**src/rtl/board_gpio.sv**
```systemverilog
// Board switch/LED front end: synchronises, debounces and edge-detects switch pins,
// drives polarity-corrected LED pins and exposes everything through a small register bus.
module board_gpio #(
    parameter int N_SW            = 6,
    parameter int N_LED           = 6,
    parameter int DEBOUNCE_CYCLES = 270000,
    parameter int SW_ACTIVE_LOW   = 1,
    parameter int LED_ACTIVE_LOW  = 1,
    parameter logic [N_LED-1:0] LED_RESET = '0
) (
    input  logic              clk,
    input  logic              rst_n,
    input  logic [N_SW-1:0]   switch_n,
    output logic [N_LED-1:0]  led_n,
    input  logic              bus_req,
    input  logic              bus_we,
    input  logic [2:0]        bus_addr,
    input  logic [31:0]       bus_wdata,
    output logic [31:0]       bus_rdata,
    output logic              bus_ack,
    output logic              irq
);

    localparam int CW = $clog2(DEBOUNCE_CYCLES);
    localparam logic [CW-1:0]    CNT_LAST    = CW'(DEBOUNCE_CYCLES - 1);
    localparam logic [N_SW-1:0]  SW_INACTIVE = (SW_ACTIVE_LOW != 0) ? '1 : '0;
    localparam logic [N_LED-1:0] LED_MASK    = (LED_ACTIVE_LOW != 0) ? '1 : '0;

    localparam logic [2:0] REG_SW_STATE = 3'd0;
    localparam logic [2:0] REG_SW_EDGE  = 3'd1;
    localparam logic [2:0] REG_LED_OUT  = 3'd2;
    localparam logic [2:0] REG_LED_SET  = 3'd3;
    localparam logic [2:0] REG_LED_CLR  = 3'd4;
    localparam logic [2:0] REG_IRQ_EN   = 3'd5;

    logic [N_SW-1:0]  sync_a;
    logic [N_SW-1:0]  sync_b;
    logic [N_SW-1:0]  logical;
    logic [N_SW-1:0]  stable;
    logic [N_SW-1:0]  stable_d;
    logic [N_SW-1:0]  rise;
    logic [N_SW-1:0]  edge_bits;
    logic [N_SW-1:0]  clr_mask;
    logic [N_SW-1:0]  irq_en;
    logic [N_SW-1:0]  irq_en_next;
    logic [N_SW-1:0]  wdata_sw;
    logic [N_LED-1:0] led_reg;
    logic [N_LED-1:0] led_next;
    logic [N_LED-1:0] wdata_led;
    logic [31:0]      read_value;
    logic             access;
    logic             wdata_unused;

    // Sync flops reset to the idle pin level so no phantom press appears at reset release.
    always_ff @(posedge clk or negedge rst_n) begin
        if (!rst_n) begin
            sync_a <= SW_INACTIVE;
            sync_b <= SW_INACTIVE;
        end else begin
            sync_a <= switch_n;
            sync_b <= sync_a;
        end
    end

    assign logical = sync_b ^ SW_INACTIVE;

    for (genvar i = 0; i < N_SW; i++) begin : g_debounce
        logic [CW-1:0] count;
        logic          stable_bit;

        always_ff @(posedge clk or negedge rst_n) begin
            if (!rst_n) begin
                count      <= '0;
                stable_bit <= 1'b0;
            end else if (logical[i] == stable_bit) begin
                count <= '0;
            end else if (count == CNT_LAST) begin
                count      <= '0;
                stable_bit <= logical[i];
            end else begin
                count <= count + CW'(1);
            end
        end

        assign stable[i] = stable_bit;
    end

    assign access       = bus_req & ~bus_ack;
    assign wdata_sw     = bus_wdata[N_SW-1:0];
    assign wdata_led    = bus_wdata[N_LED-1:0];
    assign wdata_unused = ^bus_wdata;
    assign rise         = stable & ~stable_d;
    assign clr_mask     = (access && bus_we && bus_addr == REG_SW_EDGE) ? wdata_sw : '0;

    always_comb begin
        read_value = '0;
        case (bus_addr)
            REG_SW_STATE: read_value[N_SW-1:0]  = stable;
            REG_SW_EDGE:  read_value[N_SW-1:0]  = edge_bits;
            REG_LED_OUT:  read_value[N_LED-1:0] = led_reg;
            REG_IRQ_EN:   read_value[N_SW-1:0]  = irq_en;
            default:      read_value = '0;
        endcase
    end

    always_comb begin
        led_next    = led_reg;
        irq_en_next = irq_en;
        if (access && bus_we) begin
            case (bus_addr)
                REG_LED_OUT: led_next    = wdata_led;
                REG_LED_SET: led_next    = led_reg | wdata_led;
                REG_LED_CLR: led_next    = led_reg & ~wdata_led;
                REG_IRQ_EN:  irq_en_next = wdata_sw;
                default:     led_next    = led_reg;
            endcase
        end
    end

    // A rising edge arriving together with a W1C clear wins, so no press is lost.
    always_ff @(posedge clk or negedge rst_n) begin
        if (!rst_n) begin
            stable_d  <= '0;
            edge_bits <= '0;
            irq_en    <= '0;
            irq       <= 1'b0;
        end else begin
            stable_d  <= stable;
            edge_bits <= (edge_bits & ~clr_mask) | rise;
            irq_en    <= irq_en_next;
            irq       <= |(edge_bits & irq_en);
        end
    end

    always_ff @(posedge clk or negedge rst_n) begin
        if (!rst_n) begin
            led_reg <= LED_RESET;
            led_n   <= LED_RESET ^ LED_MASK;
        end else begin
            led_reg <= led_next;
            led_n   <= led_reg ^ LED_MASK;
        end
    end

    // The ack cycle itself never starts an access, so a held request alternates.
    always_ff @(posedge clk or negedge rst_n) begin
        if (!rst_n) begin
            bus_ack   <= 1'b0;
            bus_rdata <= '0;
        end else begin
            bus_ack   <= access;
            bus_rdata <= (access && !bus_we) ? read_value : '0;
        end
    end

endmodule
```
**config.mk**
```make
export PLATFORM = ihp-sg13g2
export DESIGN_NAME = board_gpio
export DESIGN_NICKNAME = d
export VERILOG_FILES = /design/src/rtl/board_gpio.sv
export SDC_FILE = /design/constraint.sdc
export NUM_CORES = 1
export LEC_CHECK = 0
export CAP_MARGIN = 20
export CELL_PAD_IN_SITES_DETAIL_PLACEMENT = 0
export CELL_PAD_IN_SITES_GLOBAL_PLACEMENT = 1
export CORE_MARGIN = 35
export CORE_UTILIZATION = 55
export CTS_CLUSTER_SIZE = 5
export DETAILED_ROUTE_END_ITERATION = 8
export DONT_BUFFER_PORTS = 1
export PLACE_DENSITY = 0.95
export SYNTH_ARGS = -nofsm -noshare
export SYNTH_HDL_FRONTEND = slang
export SYNTH_SLANG_ARGS = --single-unit
export TNS_END_PERCENT = 10
```
**constraint.sdc**
```tcl
create_clock -name clk -period 2.1 [get_ports clk]
set_clock_uncertainty 0.2 [all_clocks]
set_input_delay 0.63 -clock clk [delete_from_list [all_inputs] [get_ports clk]]
set_output_delay 0.63 -clock clk [all_outputs]
set_load 0.005 [all_outputs]
```
* After elaboration in Yosys (flattened, before gate mapping)
Cells that the tools add are included.
Operators by class: add/sub/neg operators 6, $mul 0, divide/modulo/power cells 0, order comparisons 0, equality and inequality tests 17, shifts and indexed selects 0, muxes and demuxes 16, bitwise gates (word level) 19, reductions and logical operators 15
Operators by type and width (number):
- 19-bit two-way mux | 12
- 19-bit by 1-bit adder with 19-bit output (second input constant) | 6
- 19-bit equality test (second input constant) | 6
- 6-bit NOT | 5
- 6-bit bitwise AND | 4
- 6-bit case mux with 4 select lines | 1
- 6-bit case mux with 3 select lines | 1
- 2-bit AND reduction | 8
- 6-bit two-way mux | 2
- 6-bit bitwise OR | 2
- 1-bit NOT | 7
- 1-bit equality test | 6
- 3-bit by 2-bit equality test with 1-bit output (second input constant) | 2
- 3-bit equality test (second input constant) | 2
- 6-bit OR reduction | 1
- 3-bit by 1-bit equality test with 1-bit output (second input constant) | 1
- 1-bit logical AND | 3
- 3-bit zero test | 1
- 3-bit nonzero test | 1
- 1-bit bitwise AND | 1
- 1-bit zero test | 1
Word-level totals: register bits 170, bits in latches 0, memory bits (writable) 0, ROM bits 0, bits of input ports 45, output and inout port bits 40, word-level logic and storage cells 95, memories 0

* Logic depth before layout (Yosys ltp)
Gate-level depths: netlist of run 1.
depth after elaboration 8, depth in mapped cells 7

* Worst setup path before layout of run 1
No wires, ideal clock.
path type input -> register, start point input bus_addr[1], end point register irq_en[2], setup time 0.122 ns, data arrival time 1.313 ns, required time 1.778 ns, setup slack 0.466 ns, stages on the path 6, path buffers 3, cells stage by stage buf_2 -> nor2b_1 -> buf_2 -> and4_1 -> buf_2 -> mux2_1
On the way: word-level cells in the longest chain between the ends 2
RTL lines:
- start: declaration | RTL line 17 | input logic [2:0] bus_addr,
- 3-bit equality test | RTL line 110 | case (bus_addr)
- 2-bit AND reduction (no source line)
- end signal: assignment | RTL line 130 | irq_en <= irq_en_next;
- end: declaration | RTL line 44 | logic [N_SW-1:0] irq_en;
No other way between the ends. A chain may end at the register's enable or synchronous reset.

* Worst setup path in the final report of run 1
start point register g_debounce[0].count[0], end point register g_debounce[0].count[5]
On the way: word-level cells in the longest chain between the ends 3, elaborated cells between the ends (all ways) 4, those cells by class 1 x add/sub; 1 x eq/ne; 2 x mux
RTL lines:
- start: declaration | RTL line 68 | logic [CW-1:0] count;
- start signal: assignment | RTL line 81 | count <= count + CW'(1);
- 19-bit by 1-bit adder with 19-bit output or 19-bit equality test (tied branches) | RTL line 81, 77
- 19-bit two-way mux (*) | RTL line 77 | end else if (count == CNT_LAST) begin
- 19-bit two-way mux (*) | RTL line 75 | end else if (logical[i] == stable_bit) begin
Every way passes the cells marked *; elsewhere a longest branch is shown, timed or not.

==> results of run 1 <==
==> kinds of logic (layout without fill, tap and decap cells) <==
logic type	Yosys count	after routing
buf+inv	125	126
compound gates	114	114
simple gates	307	307
other cells	1	26
flops	170	170
mux	23	23
xor+xnor	76	76
==> worst paths after layout <==
kind / startpoint / to / depth (start not counted) / slack [ns]
max in group asynchronous: rst_n / g_debounce[0].count[5] / 0 / 1.42
max reg2reg: g_debounce[0].count[0] / g_debounce[0].count[5] / 5 / 0.49
min reg2reg: sync_a[1] / sync_b[1] / 0 / -0.0007
max: g_debounce[0].count[0] / g_debounce[0].count[5] / 5 / 0.49
min: sync_a[1] / sync_b[1] / 0 / -0.0007
min in group asynchronous: rst_n / g_debounce[1].count[1] / 0 / 0.19
==> synth_stat cells <==
library cell  number  area share, %
nand4_1           40            2.9
xnor2_1           27            2.6
nor2_1           104            5.0
nand2_1           41            2.0
nand3_1           32            1.9
o21ai_1           49            3.0
nor3_2             2           0.22
tielo              1          0.048
nor4_1             1          0.072
and4_1            23            2.2
and4_2             2           0.22
buf_4              9           0.87
nor4_2             1           0.14
mux2_1            23            2.8
a21oi_2            4           0.39
buf_16             2           0.60
nor2b_1           21            1.3
inv_1             44            1.6
a22oi_1            9           0.65
buf_8              8            1.3
or4_1              4           0.39
nand2b_1           1          0.060
xor2_1            49            4.7
or3_1             34            2.9
a21o_1            12            1.0
nand3b_1           1          0.085
buf_2             25            1.5
buf_1             37            1.8
a21oi_1           40            2.4
dfrbpq_1         170             55
==> final cells by class <==
cell class | count | area share [%]
Tie cell | 26 | 1.17
Timing Repair Buffer | 23 | 1.32
Inverter | 44 | 1.49
Clock buffer | 49 | 9.36
Clock inverter | 10 | 0.339
Sequential cell | 170 | 51.8
Multi-Input combinational cell | 520 | 34.5
==> repair_timing <==
item	4_1_cts	5_1_grt
setup buffers	0	0
hold endpoints to repair	5	0
hold buffers	5	0
==> power by group through the flow <==
stage	Combinational (mW)	Sequential, mW	Clock [mW]
detailed placement	0.160	4.63	0
floorplan	0.143	4.61	0
global placement	0.153	4.62	0
CTS	0.167	4.59	3.35
global route	0.190	4.60	3.48
finish	0.167	4.59	3.30
==> layout by cell type, fill, tap and decap left out, drive strengths merged <==
cell,instances
nand3b,1
or4,4
inv,54
dlygate4sd3,5
tielo,26
nand2b,1
nand2,41
a21oi,44
xnor2,27
nand4,40
nor2b,21
xor2,49
buf,67
nor3,2
dfrbpq,170
mux2,23
nor4,2
a21o,12
and4,25
nor2,104
o21ai,49
nand3,32
a22oi,9
or3,34
==> per-stage QoR <==
step	hold slack (ns)	util (%)
6_report	-0.000724	61.3
5_1_grt	0.00819	61.3
4_1_cts	0.00302	61.3
3_5_place_dp	-0.0155	55.1
3_3_place_gp	-0.0150	55.1
2_1_floorplan	-0.0164	-
==> worst max-delay path: stages, from the launching register on <==
cell and delay (ns):
dfrbpq_1 0.23, and4_1 0.25, buf_1 0.16, nand4_1 0.14, o21ai_1 0.39, nor2_1 0.11
==> metal layers <==
metal   vias up  track usage, %
Metal3       94            8.08
Metal2     2531            14.6
Metal1     2908               -
Metal5        -               0
Metal4        0          0.0391
==> results.json, run 1 <==
{
  "end_kind": "register",
  "synth-simple-area-share_pct": 19.4,
  "finalSetupTns_ns": 0,
  "cap_viol_max_count": 0,
  "grt_max_degree": 171,
  "nets": 879,
  "start_kind": "register",
  "grt_pass1_vias": 5614,
  "gp_congestion": 0.493,
  "place.detailed.hpwl_um": 15800,
  "clockBufferDepth": 3,
  "ios": 85,
  "grt.total_usage_pct": 5.50,
  "crit_fanout": 8,
  "die_x_um": 235,
  "start_util_pct": 57.3,
  "syn_area_um2": 15000,
  "grt-ovfl-total": 0,
  "period_needed_ns": 1.61,
  "die_h_um": 235,
  "route.metal4.wl_um": 387,
  "vias": 5533,
  "cts_resized": 0,
  "finalPower_mw": 8.06,
  "dr.pass1.iters": 4,
  "swShare_pct": 14.6,
  "slew_viol_final": 0,
  "syn_inst": 816,
  "antenna_cells": 0,
  "worst_slack_ns": 0.491,
  "largest_register_ffs": 114,
  "synth_xor_area_share_pct": 7.34,
  "portBuffers": 0,
  "synthMuxAreaShare_pct": 2.78,
  "p_sw_mw": 1.17,
  "max_freq_ghz": 0.621,
  "hold_viol_final": 1,
  "status": "complete, but fails checks",
  "grt_pass1_wl_um": 36300,
  "totalWireLength_um": 23000,
  "rsz0062_at_grt": "no",
  "max-vdd-ir-drop_mv": 4.30,
  "ant_nets": 0,
  "violations": "negative hold slack, max-fanout violations",
  "fin_hold_ws_ns": -0.000724,
  "syn_area_per_cell_um2": 18.4,
  "clk_latency_ns": 0.37,
  "crit_arrival_ns": 1.64,
  "drt-initial-drc-count": 209,
  "post-route-period-util_pct": 76.6,
  "dp.cells": 778,
  "cts_root_buf": "buf_8",
  "area.growth.synth_to_final_pct": 6.97,
  "internal_power_mw": 6.88,
  "critical_path_class": "reg2reg",
  "metal3_length_um": 9070,
  "top_register": "g_debounce.count",
  "wire_per_inst_um": 27.3,
  "nWellTaps": 0,
  "yosysSeqAreaShare_pct": 55.4,
  "tritoncts": "done",
  "layoutNonFillerInstCount": 842,
  "ys_ff_latch": 170,
  "setup_viol": 0,
  "ys_types": 30,
  "fillers": 1249,
  "post-place-ws_ns": 0.415,
  "core_um2": 26200,
  "power_frac_clock_pct": 40.9,
  "highest_layer": "Metal4",
  "layout-drive-gt1-share_pct": 6.89,
  "htreeDepth": 5,
  "post-route-drc-count": 0,
  "cts_buffers": 49,
  "multiInputGateArea_um2": 5550,
  "leakage_nw": 737,
  "synth_compound_area_share_pct": 7.42,
  "required_ns": 2.13,
  "power.share.combinational_pct": 2.1,
  "drv_fanout": 1,
  "power.share.sequential_pct": 57.0,
  "wl_metal2_um": 13600,
  "synth_comb_area_leader": "simple AND/OR/NAND/NOR gates",
  "antenna_found_initial": 0,
  "clock-sinks": 170,
  "seq_area_um2": 8330,
  "clk_pin_slew_worst_paths_ns": 0.03,
  "design_area_um2": 16100,
  "viasPerCell": 6.57,
  "dpl_cell_area_um2": 14400,
  "hold_path_class": "reg2reg",
  "ys_warn_count": 1,
  "placementRows": 42,
  "dieArea_um2": 55400,
  "slew-limit-headroom_pct": 81.6,
  "powerDensity_nw_per_um2": 501,
  "worstMarginPinSlew_ns": 0.462
}
(Power assumes the default switching activity.)
==> run 2: changes to the inputs <==
Settings changed: ABC_AREA set to 1, CORE_UTILIZATION 55 to 45, PLACE_DENSITY 0.95 to 0.88.
Clock period 2.1 ns to 1.4 ns, I/O delays scaled along.
==> run 2 against run 1 <==
Net effect:
- worst hold slack got worse by 0.021 ns
- highest routed layer is now Metal5
- worst setup slack got worse by 0.81 ns
- the flow finishes with violations (negative hold slack, max-fanout violations, negative setup slack)
- register-to-register slack got worse by 0.81 ns
- total power rose by 52%
- synthesized cell count fell by 1.1%
- routed wire length rose by 0.11%
- via count rose by 4.9%
==> results.json, run 2 <==
{
  "ys_ff_latch": 170,
  "cts_root_buf": "buf_8",
  "largest_register_ffs": 114,
  "p_sw_mw": 1.83,
  "post-route-period-util_pct": 123,
  "layout_common_cells": "171 x buf_1, 161 x dfrbpq_1, 132 x inv_1",
  "portBuffers": 0,
  "layout-drive-gt1-share_pct": 17.2,
  "rsz0062_at_grt": "yes",
  "worstMarginPinSlew_ns": 0.242,
  "violations": "negative hold slack, max-fanout violations, negative setup slack",
  "die_h_um": 244,
  "status": "complete, but fails checks",
  "dpl_cell_area_um2": 14800,
  "hold_viol_final": 34,
  "dieArea_um2": 59500,
  "gp_congestion": 0.484,
  "clockBufferDepth": 3,
  "fin_hold_ws_ns": -0.0218,
  "htreeDepth": 5,
  "power.share.sequential_pct": 57.0,
  "cts_buffers": 49,
  "clock-sinks": 170,
  "worst_slack_ns": -0.320,
  "post-route-drc-count": 0,
  "post-place-ws_ns": -0.316,
  "nets": 1112,
  "swShare_pct": 14.9,
  "dr.pass1.iters": 4,
  "internal_power_mw": 10.4,
  "power.share.combinational_pct": 2.5,
  "synth-main-ff-cell": "dfrbpq_1",
  "required_ns": 1.44,
  "wire_per_inst_um": 21.4,
  "synthMuxAreaShare_pct": 0.667,
  "ant_nets": 0,
  "vias": 5806,
  "grt_max_degree": 171,
  "dp.cells": 964,
  "grt-ovfl-total": 0,
  "syn_area_um2": 13600,
  "slew-limit-headroom_pct": 90.4,
  "end_kind": "register",
  "leakage_nw": 876,
  "crit_arrival_ns": 1.76,
  "syn_area_per_cell_um2": 16.9,
  "hold_path_class": "in2async",
  "layoutNonFillerInstCount": 1075,
  "setup_viol": 52,
  "grt.total_usage_pct": 5.18,
  "final_common_cell": "buf_1",
  "max-vdd-ir-drop_mv": 6.21,
  "viasPerCell": 5.40,
  "core_um2": 29600,
  "ys_warn_count": 1,
  "period_needed_ns": 1.72,
  "tritoncts": "done",
  "clk_latency_ns": 0.37,
  "placementRows": 45,
  "synth_comb_area_leader": "simple AND/OR/NAND/NOR gates",
  "critical_path_class": "reg2reg",
  "place.detailed.hpwl_um": 15200,
  "power_frac_clock_pct": 40.5,
  "yosysMostFrequentCell": "dfrbpq_1",
  "clk_pin_slew_worst_paths_ns": 0.03,
  "synth_xor_area_share_pct": 0.960,
  "synth_common_cells": "170 x dfrbpq_1, 134 x inv_1, 128 x nor2_1, 99 x nor3_1, 60 x nand2_1",
  "finalSetupTns_ns": -8.06,
  "area.growth.synth_to_final_pct": 26.6,
  "yosysSeqAreaShare_pct": 61.2,
  "synth_area_leaders": "dfrbpq_1 61%, nor2_1 6.8%, nor3_1 6.6%",
  "syn_inst": 807,
  "powerDensity_nw_per_um2": 711,
  "nWellTaps": 0,
  "totalWireLength_um": 23000,
  "slew_viol_final": 0,
  "start_util_pct": 46.0,
  "die_x_um": 244,
  "grt_pass1_wl_um": 36300,
  "start_kind": "register",
  "ys_types": 29,
  "top_register": "g_debounce.count",
  "max_freq_ghz": 0.582,
  "crit_fanout": 3,
  "synth-simple-area-share_pct": 25.6,
  "ios": 85,
  "antenna_found_initial": 0,
  "drv_fanout": 1,
  "cap_viol_max_count": 0,
  "antenna_cells": 0,
  "design_area_um2": 17200,
  "synth_compound_area_share_pct": 4.46,
  "grt_pass1_vias": 5993,
  "synthDominantCellAreaShare_pct": 61.2,
  "synth_area_leader_cell": "dfrbpq_1",
  "drt-initial-drc-count": 208
}
==> run 2: cell count changes in the layout (fill, tap and decap cells not counted), moves of 29 or more <==
cell	previous run	this run
nand2_2	0	29
xor2_1	49	6
inv_1	54	132
nor3_1	0	87
or3_1	34	0
buf_1	18	171
==> run 2: stage by stage <==
step / utilization (%) / total power [mW]
final: 58.3 / 12.2
after global routing: 58.3 / 12.6
after CTS: 57.8 / 12.3
after detailed placement: 50.0 / 7.28
after global placement: 50.0 / 7.27
after floorplan: - / 7.17
==> run 2: power by group through the flow <==
stage               Clock [mW]  Sequential, mW  Combinational (mW)
floorplan                    0            6.98               0.186
global placement             0            7.01               0.265
CTS                       5.03            6.96               0.308
finish                    4.96            6.97               0.310
detailed placement           0            7.01               0.271
global route              5.26            6.99               0.365
==> run 2: worst max-delay path, cell delays in order, from the launching register on <==
cell	delay [ns]
dfrbpq_2	0.19
nand3_1	0.09
buf_1	0.09
nor2b_2	0.07
nand2_2	0.06
nor2_2	0.07
nand2_2	0.06
nor4_2	0.14
nand4_1	0.20
nor3_2	0.12
nand3_1	0.13
xnor2_1	0.12
nor2_1	0.07
==> run 2: worst paths after layout <==
path	start	depth (start not counted)	endpoint	slack, ns
setup / recovery	g_debounce[1].count[0]	12	g_debounce[1].count[18]	-0.32
hold / removal	rst_n	0	g_debounce[5].count[9]	-0.02
setup reg to reg	g_debounce[1].count[0]	12	g_debounce[1].count[18]	-0.32
hold reg to reg	sync_a[4]	0	sync_b[4]	0
max in group asynchronous	rst_n	0	g_debounce[0].count[8]	0.90
min in group clk	sync_a[4]	0	sync_b[4]	0
==> run 2: metal layers <==
| metal | global-route usage (%) | vias up | routed length, um |
|---|---|---|---|
| Metal5 | 0 | - | 34 |
| Metal4 | 0.0585 | 2 | 415 |
| Metal3 | 7.69 | 59 | 8900 |
| Metal2 | 13.6 | 2508 | 13700 |
| Metal1 | - | 3237 | - |
==> run 2: cell type report <==
type	instances	area, um2
tie	26	189
clock inverter	10	54.4
fill	1545	12300
inverter	134	751
clock buffer	49	1500
multi-input combinational	471	4590
timing repair buffer	215	1790
sequential	170	8340
==> run 2: timing repair <==
item,CTS,global route
endpoints found under the hold margin,22,0
setup buffers,43,7
hold buffers,16,0
pin swaps,10,8
resized for setup,48,48
setup endpoints to repair,50,75
==> run 2: kinds of logic (layout without fill, tap and decap cells) <==
kind of cell / after synthesis / in the layout
compound gates: 64 / 64
xor+xnor: 9 / 9
buf+inv: 165 / 408
flops: 170 / 170
mux: 5 / 5
other cells: 1 / 26
simple gates: 393 / 393
==> run 3: changes to the inputs <==
Settings changed: BUFFER_PORTS_ARGS set to -buffer_cell sg13g2_buf_2, CORE_UTILIZATION 45 to 42, DONT_BUFFER_PORTS 1 to not set, PLACE_DENSITY 0.88 to 0.87.
==> run 3 against run 2 <==
Net effect:
- die area increased by 5.1%
- the flow still finishes with violations (negative hold slack, max-fanout violations, negative setup slack)
- combinational power increased by 57%
- critical endpoint is now g_debounce[5].count[18]
- global-route usage about the same
- sequential power about the same
- sequential cell count unchanged
- maximum frequency increased by 3.2%
- register-to-register slack improved by 0.05 ns
- routed wire length increased by 6.0%
- worst hold slack improved by 0.020 ns
==> results.json, run 3 (synthesis gave the netlist of run 2 again) <==
{
  "fin_hold_ws_ns": -0.00183,
  "crit_fanout": 4,
  "vias": 6075,
  "nWellTaps": 0,
  "status": "complete, but fails checks",
  "cp_top_family": "simple AND/OR/NAND/NOR gates",
  "placementRows": 46,
  "post-route-drc-count": 0,
  "totalWireLength_um": 24400,
  "start_util_pct": 43.6,
  "htreeDepth": 5,
  "gp_congestion": 0.488,
  "finalPower_mw": 12.5,
  "dpl_cell_area_um2": 15600,
  "period_needed_ns": 1.67,
  "core_um2": 31200,
  "drt-initial-drc-count": 287,
  "max_stage_delay_ns": 0.19,
  "slew-limit-headroom_pct": 89.7,
  "leakage_nw": 961,
  "max-vdd-ir-drop_mv": 10.3,
  "worstMarginPinSlew_ns": 0.257,
  "drv_fanout": 1,
  "clk_latency_ns": 0.37,
  "largest_register_ffs": 114,
  "crit_chain": "nand2_2 -> nor3_2 -> nand4_1 -> nor3_2 -> nand3_1 -> nor3_2 -> nand3_1 -> nor3_2 -> nand2_2 -> nand2_2 -> nor2b_2",
  "crit_arrival_ns": 1.72,
  "violations": "negative hold slack, max-fanout violations, negative setup slack",
  "grt.total_usage_pct": 5.17,
  "antenna_found_initial": 0,
  "wire_per_inst_um": 21.8,
  "multiInputGateArea_um2": 4550,
  "antenna_cells": 0,
  "dr.pass1.iters": 4,
  "post-route-util_pct": 56.8,
  "nets": 1158,
  "powerDensity_nw_per_um2": 703,
  "final_common_cell": "dfrbpq_1",
  "design_area_um2": 17700,
  "grt_max_degree": 17,
  "clk_pin_slew_worst_paths_ns": 0.03,
  "dieArea_um2": 62500,
  "rsz0062_at_grt": "yes",
  "cts_root_buf": "buf_8",
  "start_kind": "register",
  "layout-drive-gt1-share_pct": 19.8,
  "crit_buf_inv": 0,
  "die_x_um": 250,
  "critical_path_class": "reg2reg",
  "top_register": "g_debounce.count",
  "max_freq_ghz": 0.600,
  "tritoncts": "done",
  "required_ns": 1.45,
  "post-place-ws_ns": -0.326,
  "worst_slack_ns": -0.267,
  "cts_buffers": 49,
  "crit_path_frequent_cell": "nor3_2",
  "end_kind": "register",
  "layout_common_cells": "167 x dfrbpq_1, 166 x buf_1, 135 x inv_1",
  "grt_pass1_vias": 6186,
  "clockBufferDepth": 3,
  "setup_viol": 47,
  "clock-sinks": 170,
  "area.growth.synth_to_final_pct": 30.4,
  "slowest_stage": "dfrbpq_2",
  "post-route-period-util_pct": 119,
  "seq_area_um2": 8330,
  "hold_path_class": "reg2reg",
  "die_h_um": 250,
  "hold_viol_final": 1,
  "cap_viol_max_count": 0,
  "ios": 85,
  "slew_viol_final": 0,
  "grt_pass1_wl_um": 38300,
  "viasPerCell": 5.42,
  "place.detailed.hpwl_um": 17300,
  "portBuffers": 32,
  "grt-ovfl-total": 0,
  "ant_nets": 0,
  "fillers": 1623
}
[run 3: per-layer routing]
layer   up-vias  global-route usage (%)  routed length (um)
Metal1     3339                       -                   -
Metal3       92                    7.53                9540
Metal2     2644                    13.7               14400
Metal4        0                  0.0621                 493
Metal5        -                       0                   0
[run 3: final timing paths]
check,startpoint,endpoint,slack (ns),cells past startpoint
max in group asynchronous,rst_n,stable_d[3],0.55,3
hold / removal,sync_a[3],sync_b[3],-0.002,0
hold reg to reg,sync_a[3],sync_b[3],-0.002,0
setup reg to reg,g_debounce[5].count[0],g_debounce[5].count[18],-0.27,11
setup / recovery,g_debounce[5].count[0],g_debounce[5].count[18],-0.27,11
min in group asynchronous,rst_n,g_debounce[3].count[15],0.14,2
[run 3: stage by stage]
step | cells | hold slack, ns | setup TNS (ns)
2_1_floorplan | 832 | -0.0164 | -8.65
3_3_place_gp | 1036 | -0.0152 | -8.68
3_5_place_dp | 1036 | -0.0158 | -11.39
4_1_cts | 1127 | 0.00137 | -8.71
5_1_grt | 1121 | 0.00000339 | -13.11
6_report | 1121 | -0.00183 | -6.76
[run 3: worst register-to-register path, stage by stage (launching register included)]
cell      delay (ns)
dfrbpq_2        0.19
nand2_2         0.06
nor3_2          0.09
nand4_1         0.15
nor3_2          0.11
nand3_1         0.13
nor3_2          0.11
nand3_1         0.12
nor3_2          0.17
nand2_2         0.09
nand2_2         0.04
nor2b_2         0.09
[run 3: timing repair]
| action | CTS | global route |
|---|---|---|
| setup buffers | 21 | 1 |
| pin swaps | 8 | 10 |
| endpoints found under the setup margin | 52 | 69 |
| hold buffers | 11 | 2 |
| hold endpoints to repair | 11 | 2 |
| gates resized for setup | 48 | 22 |
[run 3: layout make-up]
type	count	share of cell area, %
inverter	134	4.20
multi-input combinational	471	25.6
tie	26	1.06
sequential	170	47.0
clock buffer	49	8.48
timing repair buffer	261	13.3
clock inverter	10	0.307
[run 3: power breakdown]
group          switching [mW]  internal (mW)
combinational           0.269          0.216
clock                    1.61           3.41
sequential             0.0962           6.86
